## config.mk

```make
export PLATFORM = ihp-sg13g2
export DESIGN_NAME = fetch_stage
export DESIGN_NICKNAME = d
export VERILOG_FILES = /design/src/rtl/fetch_stage_pkg.sv /design/src/rtl/fetch_stage_pc_reg.sv /design/src/rtl/fetch_stage.sv
export SDC_FILE = /design/constraint.sdc
export NUM_CORES = 1
export LEC_CHECK = 0
export ABC_AREA = 1
export BUFFER_PORTS_ARGS = -buffer_cell sg13g2_buf_2
export CORE_MARGIN = 20
export CORE_UTILIZATION = 45
export CTS_BUF_LIST = sg13g2_buf_4
export DETAILED_ROUTE_END_ITERATION = 10
export GPL_ROUTABILITY_DRIVEN = 1
export PLACE_DENSITY = 0.74
export SLEW_MARGIN = 20
export SYNTH_ARGS = -nofsm -noshare
export SYNTH_HDL_FRONTEND = slang
export SYNTH_SLANG_ARGS = --single-unit
export TNS_END_PERCENT = 50
```

## constraint.sdc

```tcl
create_clock -name clk -period 1.95 [get_ports clk]
set_input_delay 0.585 -clock clk [delete_from_list [all_inputs] [get_ports clk]]
set_output_delay 0.585 -clock clk [all_outputs]
set_load 0.005 [all_outputs]
```

## src/rtl/fetch_stage_pkg.sv

```systemverilog
// Shared constants and FSM state encoding for the instruction-fetch stage.
// No logic; latency and backpressure are defined by the users of these types.
package fetch_stage_pkg;
    localparam int          WIDTH     = 16;
    localparam logic [15:0] NOP_INSTR = 16'h0800;
    localparam logic [4:0]  HALT_OPC  = 5'b00000;

    typedef enum logic [1:0] {
        RUN      = 2'd0,
        WAIT_MEM = 2'd1,
        HALTED   = 2'd2
    } state_t;
endpackage

```

## src/rtl/fetch_stage_pc_reg.sv

```systemverilog
// PC register: WIDTH-bit, synchronous reset to RESET_PC, loads d when load=1.
// One-cycle latency, no backpressure; holds its value whenever load=0.
module pc_reg #(
    parameter int               WIDTH    = 16,
    parameter logic [WIDTH-1:0] RESET_PC = '0
) (
    input  logic             clk,
    input  logic             rst,
    input  logic             load,
    input  logic [WIDTH-1:0] d,
    output logic [WIDTH-1:0] q
);
    always_ff @(posedge clk) begin
        if (rst) begin
            q <= RESET_PC;
        end else if (load) begin
            q <= d;
        end
    end
endmodule

```

## src/rtl/fetch_stage.sv

```systemverilog
// Instruction fetch: owns the PC, reads imem, hands instruction and PC+2 to IF/ID.
// Delivery is combinational on imem_done; stall_fetch holds the PC, redirects win.
module fetch_stage #(
    parameter int               WIDTH     = fetch_stage_pkg::WIDTH,
    parameter logic [WIDTH-1:0] RESET_PC  = '0,
    parameter logic [WIDTH-1:0] NOP_INSTR = fetch_stage_pkg::NOP_INSTR,
    parameter logic [4:0]       HALT_OPC  = fetch_stage_pkg::HALT_OPC
) (
    input  logic             clk,
    input  logic             rst,
    output logic [WIDTH-1:0] imem_addr,
    output logic             imem_rd,
    input  logic [WIDTH-1:0] imem_data,
    input  logic             imem_done,
    input  logic             redirect_valid,
    input  logic [WIDTH-1:0] redirect_pc,
    input  logic             stall_fetch,
    output logic [WIDTH-1:0] instruction,
    output logic [WIDTH-1:0] incremented_pc,
    output logic             flush_fetch,
    output logic             halted
);
    import fetch_stage_pkg::state_t;
    import fetch_stage_pkg::RUN;
    import fetch_stage_pkg::WAIT_MEM;
    import fetch_stage_pkg::HALTED;

    state_t           state, state_nxt;
    logic [WIDTH-1:0] pc, pc_nxt, pc_plus2;
    logic             pc_ld;
    logic             pend_redirect, pend_redirect_nxt;
    logic [WIDTH-1:0] pend_pc, pend_pc_nxt;
    logic             deliver;
    logic             is_halt;

    pc_reg #(
        .WIDTH    (WIDTH),
        .RESET_PC (RESET_PC)
    ) u_pc_reg (
        .clk  (clk),
        .rst  (rst),
        .load (pc_ld),
        .d    (pc_nxt),
        .q    (pc)
    );

    assign pc_plus2       = pc + WIDTH'(2);
    assign imem_addr      = pc;
    assign incremented_pc = pc_plus2;
    assign is_halt        = (imem_data[WIDTH-1 -: 5] == HALT_OPC);

    always_ff @(posedge clk) begin
        if (rst) begin
            state         <= RUN;
            pend_redirect <= 1'b0;
            pend_pc       <= '0;
        end else begin
            state         <= state_nxt;
            pend_redirect <= pend_redirect_nxt;
            pend_pc       <= pend_pc_nxt;
        end
    end

    always_comb begin
        state_nxt         = state;
        pc_ld             = 1'b0;
        pc_nxt            = pc;
        pend_redirect_nxt = pend_redirect;
        pend_pc_nxt       = pend_pc;
        imem_rd           = 1'b0;
        halted            = 1'b0;
        deliver           = 1'b0;

        case (state)
            RUN: begin
                imem_rd = 1'b1;
                if (redirect_valid) begin
                    if (imem_done) begin
                        pc_ld  = 1'b1;
                        pc_nxt = redirect_pc;
                    end else begin
                        pend_redirect_nxt = 1'b1;
                        pend_pc_nxt       = redirect_pc;
                        state_nxt         = WAIT_MEM;
                    end
                end else if (imem_done) begin
                    deliver = 1'b1;
                    if (!stall_fetch) begin
                        if (is_halt) begin
                            state_nxt = HALTED;
                        end else begin
                            pc_ld  = 1'b1;
                            pc_nxt = pc_plus2;
                        end
                    end
                end else begin
                    state_nxt = WAIT_MEM;
                end
            end
            WAIT_MEM: begin
                if (imem_done) begin
                    state_nxt         = RUN;
                    pend_redirect_nxt = 1'b0;
                    if (redirect_valid) begin
                        pc_ld  = 1'b1;
                        pc_nxt = redirect_pc;
                    end else if (pend_redirect) begin
                        pc_ld  = 1'b1;
                        pc_nxt = pend_pc;
                    end else begin
                        // A stalled delivery is dropped here and re-read from RUN.
                        deliver = 1'b1;
                        if (!stall_fetch) begin
                            if (is_halt) begin
                                state_nxt = HALTED;
                            end else begin
                                pc_ld  = 1'b1;
                                pc_nxt = pc_plus2;
                            end
                        end
                    end
                end else if (redirect_valid) begin
                    pend_redirect_nxt = 1'b1;
                    pend_pc_nxt       = redirect_pc;
                end
            end
            HALTED: begin
                halted = 1'b1;
                if (redirect_valid) begin
                    pc_ld     = 1'b1;
                    pc_nxt    = redirect_pc;
                    state_nxt = RUN;
                end
            end
            default: begin
                state_nxt = RUN;
            end
        endcase

        if (rst) begin
            imem_rd = 1'b0;
            halted  = 1'b0;
            deliver = 1'b0;
        end
    end

    assign instruction = deliver ? imem_data : NOP_INSTR;
    assign flush_fetch = !deliver;
endmodule
```

==> results of run 1 <==
-- final cells by class --
| cell class | count | area (sq um) |
|---|---|---|
| Clock inverter | 5 | 27.22 |
| Fill cell | 556 | 3745 |
| Sequential cell | 35 | 1722 |
| Multi-Input combinational cell | 261 | 2453 |
| Clock buffer | 9 | 130.6 |
| Inverter | 53 | 297.6 |
| Timing Repair Buffer | 153 | 1277 |
| Tie cell | 35 | 254.0 |
-- metrics by stage --
step	instances	setup WS, ps	power (W)	utilization [%]
3_5_place_dp	517	57.72	0.001431	58.77
2_1_floorplan	405	124.8	0.001273	-
3_3_place_gp	517	106.3	0.001423	58.77
4_1_cts	542	-156.5	0.001784	61.25
5_1_grt	551	-224.4	0.001871	62.20
6_report	551	-107.8	0.001791	62.20
-- path summary, 6_finish.rpt --
kind | startpoint | endpoint | slack [ps]
worst min-delay path | pend_pc[9] | pend_pc[9] | 290
worst max register to register | u_pc_reg.q[1] | u_pc_reg.q[12] | 230
worst max-delay path | u_pc_reg.q[1] | incremented_pc[15] | -110
worst min register to register | pend_pc[9] | pend_pc[9] | 290
-- cell usage after synthesis, drive strengths merged, types with 2 or more instances --
library cell	instances	area [sq um]
buf	21	179.6
nand3	15	136.1
nand2	45	341.1
nor3	12	130.6
nor2b	21	197.8
xnor2	7	101.6
dfrbpq	35	1715
a221oi	6	87.09
nand4	3	32.66
inv	53	290.3
a22oi	20	217.0
o21ai	45	408.2
a21oi	51	462.7
nor2	24	177.8
nand2b	6	54.43
xor2	2	29.03
-- cell usage in the layout (no fill, tap or decap), types with 9 or more instances in the layout --
cell,n
buf_4,9
a22oi_1,20
nand3_1,15
a21oi_1,51
o21ai_1,45
buf_1,61
nor2_1,22
tiehi,35
nand2_1,38
dfrbpq_1,31
nor3_1,9
inv_1,53
buf_2,92
nor2b_1,19
-- flip-flops by register name, indices dropped and copies added (netlist names) --
signal,count
pend_pc,16
pend_redirect,1
u_pc_reg.q,16
state,2
-- worst reg2reg max path, stage delays in order, from the launching register on --
cell and delay, ps:
dfrbpq_2 190, nand2_2 60, nor3_2 90, nand3_1 140, buf_2 130, nor4_2 160
nand3_1 160, xnor2_1 130, inv_1 60, buf_1 80, a21oi_1 90, o21ai_1 110
nand2_1 60, nor2b_1 90, nor2_1 50
-- power breakdown --
| group | internal (W) | switching, W |
|---|---|---|
| Sequential | 0.00104 | 0.0000275 |
| Combinational | 0.000157 | 0.000213 |
| Clock | 0.000177 | 0.000176 |
-- metal layers --
metal	global-route usage, %	wire, microns	up-vias
Metal5	0	0	-
Metal4	0	519	0
Metal3	12.56	5095	83
Metal2	22.07	6590	1344
Metal1	-	-	1593
-- cell families after synthesis --
| logic type | count (synthesis) | synth area share (%) |
|---|---|---|
| xor gates and xnor gates | 9 | 2.822 |
| AOI/OAI and AO/OA | 123 | 25.65 |
| other | 1 | 0.1568 |
| muxes | 1 | 0.3919 |
| and+or+nand+nor | 128 | 23.79 |
| DFF | 35 | 37.04 |
| buffers and inverters | 74 | 10.15 |
-- what timing repair did --
action / 4_1_cts / 5_1_grt
resized for setup: 3 / 14
setup endpoints to repair: 5 / 15
setup buffers: 11 / 16
pin swaps: 8 / 13
cloned: 0 / 0
==> flow_summary_export.csv, run 1 <==
group,metric,value,unit
status,failed_checks,"negative setup slack",
min_path,hold_class,"register to register",
route,route.detailed.drc,0,
yosys,ys_types,29,
clock_network,cts_max_level,3,
yosys,syn_avg_cell_area,12.48,sq um
power_and_ir_drop,power_density,290.7,mW/mm^2
timing,relSlewSlack,88.54,%
placed_design,gp_congestion,0.4886,
clock_network,cts_sinks,35,
placed_design,placed_area,0.005822,sq mm
timing,slew_violations,0,
die,io_pins,88,
global_route,grt_pass1_wl,18.56,mm
timing,finalCritPeriodShare,105.5,%
timing,worst_slew_pin_slew,287.4,ps
finish,syn_to_final_growth,33.07,%
status,status,"finished with violations",
placed_design,hpwl,10.00,mm
setup_path,crit_slowest_cell,"dfrbpq_2",
yosys,netlist_area,0.004630,sq mm
global_route,grt-ovfl-total,0,
job,cap_violations,0,
route,drt_iter0_markers,141,
setup_path,critPathTopFamily,"simple AND/OR/NAND/NOR gates",
clock_network,cts_tree,"built",
route,wl_per_cell,22.15,microns
setup_path,reg2reg_depth,14,
global_route,track_usage,8.356,%
timing,rsz0062_at_grt,"yes",
global_route,first_global_vias,2953,
setup_path,cp.required,1360,ps
finish,antennaDiodeCount,0,
yosys,ys.flop_type,"dfrbpq_1",
timing,fin_skew,6.704,ps
setup_path,worstPathCellList,"nand2_2, nor3_2, nand3_1, nor3_2, nand3_1, nor3_2, nand2_2, nor2_2, xnor2_1, buf_2",
yosys,ys_seq_area_share,37.04,%
finish,drive_gt1_share,22.69,%
die,die_w,141.4,microns
die,die_y,141.4,microns
placed_design,portBuffers,87,
setup_path,cp_common_cell,"nor3_2",
timing,hold_viol_final,0,
setup_path,arrival,1470,ps
setup_path,crit_cells,10,
clock_network,cts_buffers,9,
setup_path,max_stage_delay,190,ps
yosys,synth_cells,371,
timing,drv_fanout,0,
route,num_vias,3020,
yosys,yosysWarnings,1,
die,die_area,0.02000,sq mm
route,viasPerCell,5.481,
timing,tns,-286.9,ps
timing,holdWs,291.2,ps
timing,finalCriticalPeriod,2058,ps
clock_network,cts_hold_buf,0,
die,core-area,0.009907,sq mm
route,ant_nets,0,
setup_path,crit_type,"register to primary output",
route,firstDrtPassIters,5,
global_route,grt_max_degree,9,
die,taps,0,
setup_path,path_buf_inv,1,
finish,design_area,0.006162,sq mm
min_path,hold_depth,2,
clock_network,cts_buffer_depth,2,
power_and_ir_drop,ir_drop,4601,uV
clock_network,clockRootBuffer,"buf_4",
die,rows,26,
clock_network,cts.clk_slew.worst_paths,40,ps
finish,fin_nets,585,
die,start_util,46.74,%
setup_path,endpoint_kind,"primary output",
route,wl,12.21,mm
global_route,antenna_found_initial,0,
setup_path,start_kind,"register",
timing,worst_slack,-107.8,ps
yosys,yosys_register_bits,35,
setup_path,crit_fanout,3,
timing,timing.fmax,486.0,MHz
power_and_ir_drop,p_leak,263.2,nW
clock_network,clk_latency,230,ps
timing,setup_viol,4,
Power figures use the tool's default switching activity.
==> inputs of run 2 (changes only) <==
- SLEW_MARGIN: 20 -> 15
- TNS_END_PERCENT: 50 -> 5
==> run 2 against run 1 <==
Compared with the run above:
- the flow still finishes with violations (negative setup slack)
- utilization fell by 0.48 points
- global-route usage did not move
- register-to-register slack improved by 20 ps
- worst hold slack barely moved
- clock power barely moved
- routed wire length fell by 0.57%
==> flow_summary_export.csv, run 2 (synthesized netlist as in run 1, its figures left out) <==
group,metric,value,unit
job,cap_violations,0,
route,viasPerCell,5.549,
placed_design,placed_area,0.005822,sq mm
route,firstDrtPassIters,5,
timing,worst_slew_pin_slew,291.2,ps
setup_path,endpoint_kind,"primary output",
timing,tns,-259.6,ps
power_and_ir_drop,ir_drop,5726,uV
finish,design_area,0.006115,sq mm
finish,fin_nets,579,
clock_network,cts_buffers,9,
route,ant_nets,0,
die,die_y,141.4,microns
setup_path,max_stage_delay,190,ps
min_path,hold_depth,2,
finish,drive_gt1_share,22.57,%
status,failed_checks,"negative setup slack",
timing,finalCriticalPeriod,2061,ps
power_and_ir_drop,pwr-share-comb,20.5,%
die,die_area,0.02000,sq mm
clock_network,cts_sinks,35,
die,die_w,141.4,microns
power_and_ir_drop,internal_power,0.001371,W
clock_network,cts_buffer_depth,2,
setup_path,r2r-start,"u_pc_reg.q[1]",
global_route,first_global_vias,2950,
global_route,track_usage,8.356,%
power_and_ir_drop,power.total,0.001786,W
min_path,hold_class,"register to register",
placed_design,hpwl,10.00,mm
finish,antennaDiodeCount,0,
min_path,min_to,"pend_pc[9]",
min_path,min_from,"pend_pc[9]",
setup_path,path_buf_inv,1,
route,num_vias,3024,
global_route,grt-ovfl-total,0,
timing,fin_skew,6.766,ps
route,drt_iter0_markers,145,
setup_path,crit_type,"register to primary output",
die,start_util,46.74,%
setup_path,reg2reg_to,"u_pc_reg.q[9]",
setup_path,r2r_setup_slack,250,ps
timing,finalCritPeriodShare,105.7,%
timing,drv_fanout,0,
die,core-area,0.009907,sq mm
timing,worst_slack,-110.9,ps
timing,slew_violations,0,
timing,hold_viol_final,0,
timing,holdWs,291.2,ps
setup_path,start_kind,"register",
finish,final_common_cell,"buf_2",
power_and_ir_drop,p_sw_share,23.22,%
power_and_ir_drop,power_density,292.1,mW/mm^2
setup_path,worstPathCellList,"nand2_2, nor3_2, nand3_1, nor3_2, nand3_1, nor3_2, nand2_2, nor2_2, xnor2_1, buf_2",
setup_path,cp_common_cell,"nor3_2",
clock_network,clk_latency,230,ps
global_route,grt_max_degree,9,
timing,timing.fmax,485.2,MHz
power_and_ir_drop,p_seq_share,59.8,%
route,wl_per_cell,22.27,microns
placed_design,portBuffers,87,
global_route,grt_pass1_wl,18.56,mm
power_and_ir_drop,switchingPower,0.0004147,W
global_route,antenna_found_initial,0,
clock_network,clockRootBuffer,"buf_4",
route,route.detailed.drc,0,
setup_path,reg2reg_depth,17,
setup_path,crit_fanout,3,
clock_network,cts_max_level,3,
status,status,"finished with violations",
setup_path,cp.required,1360,ps
power_and_ir_drop,p_leak,264.8,nW
placed_design,gp_congestion,0.4886,
die,io_pins,88,
finish,final_core_util,61.72,%
timing,setup_viol,5,
finish,final_cell_mix,"buf_2 (92), inv_1 (55), buf_1 (55)",
setup_path,critPathTopFamily,"simple AND/OR/NAND/NOR gates",
die,rows,26,
route,wl,12.14,mm
finish,reg_top3,"pend_pc: 16 flops, u_pc_reg.q: 16 flops, state: 2 flops",
clock_network,cts_tree,"built",
clock_network,cts.clk_slew.worst_paths,40,ps
timing,relSlewSlack,88.39,%
power_and_ir_drop,p_clk_share,19.8,%
die,taps,0,
finish,syn_to_final_growth,32.05,%
timing,rsz0062_at_grt,"yes",
setup_path,crit_slowest_cell,"dfrbpq_2",
setup_path,arrival,1480,ps
[run 2: changes by cell type in the layout (fill, tap and decap cells not counted)]
cell / before / now
inv_1: 53 / 55
inv_2: 5 / 3
buf_1: 61 / 55
[run 2: area by class of cell]
type                            count  area (sq um)
Tie cell                           35         254.0
Clock inverter                      5         27.22
Timing Repair Buffer              147          1234
Multi-Input combinational cell    261          2453
Fill cell                         561          3792
Clock buffer                        9         130.6
Inverter                           53         293.9
Sequential cell                    35          1722
[run 2: worst max-delay path by stage]
stage | startpoint | cells past startpoint | endpoint | slack [ps]
3_5_place_dp | rst | 7 | instruction[14] | 60
2_1_floorplan | u_pc_reg.q[1] | 10 | incremented_pc[15] | 120
6_report | u_pc_reg.q[1] | 10 | incremented_pc[15] | -110
5_1_grt | u_pc_reg.q[3] | 10 | incremented_pc[15] | -230
4_1_cts | u_pc_reg.q[1] | 10 | incremented_pc[15] | -160
3_3_place_gp | imem_data[14] | 11 | u_pc_reg.q[13] | 110
[run 2: stage by stage]
step           setup slack (ps)  std cells
6_report                 -110.9        545
5_1_grt                  -233.6        545
4_1_cts                  -156.5        542
3_5_place_dp              57.72        517
3_3_place_gp              106.3        517
2_1_floorplan             124.8        405
[run 2: metal layers]
layer | GRT usage (%) | wire length [microns]
Metal2 | 22.07 | 6621
Metal4 | 0 | 461
Metal5 | 0 | 3
Metal3 | 12.56 | 5049
[run 2: what timing repair did]
action | in CTS | in global routing
setup buffers | 11 | 4
setup endpoints to repair | 5 | 15
resized for setup | 3 | 11
hold buffers | 0 | 0
pin swaps | 8 | 8
[run 2: worst min-delay path: cells and delay by family (launching register included)]
| family | cells | cell delay (ps) |
|---|---|---|
| flip-flops | 1 | 180 |
| AO/OA/AOI/OAI | 1 | 50 |
| buffers and inverters | 1 | 30 |
[run 2: power by group through the flow]
stage,sequential [W],clock (W),combinational [W]
after floorplan,0.00107,0,0.000199
after global placement,0.00107,0,0.000350
after detailed placement,0.00107,0,0.000356
after CTS,0.00106,0.000360,0.000359
after global routing,0.00107,0.000389,0.000408
final,0.00107,0.000353,0.000366
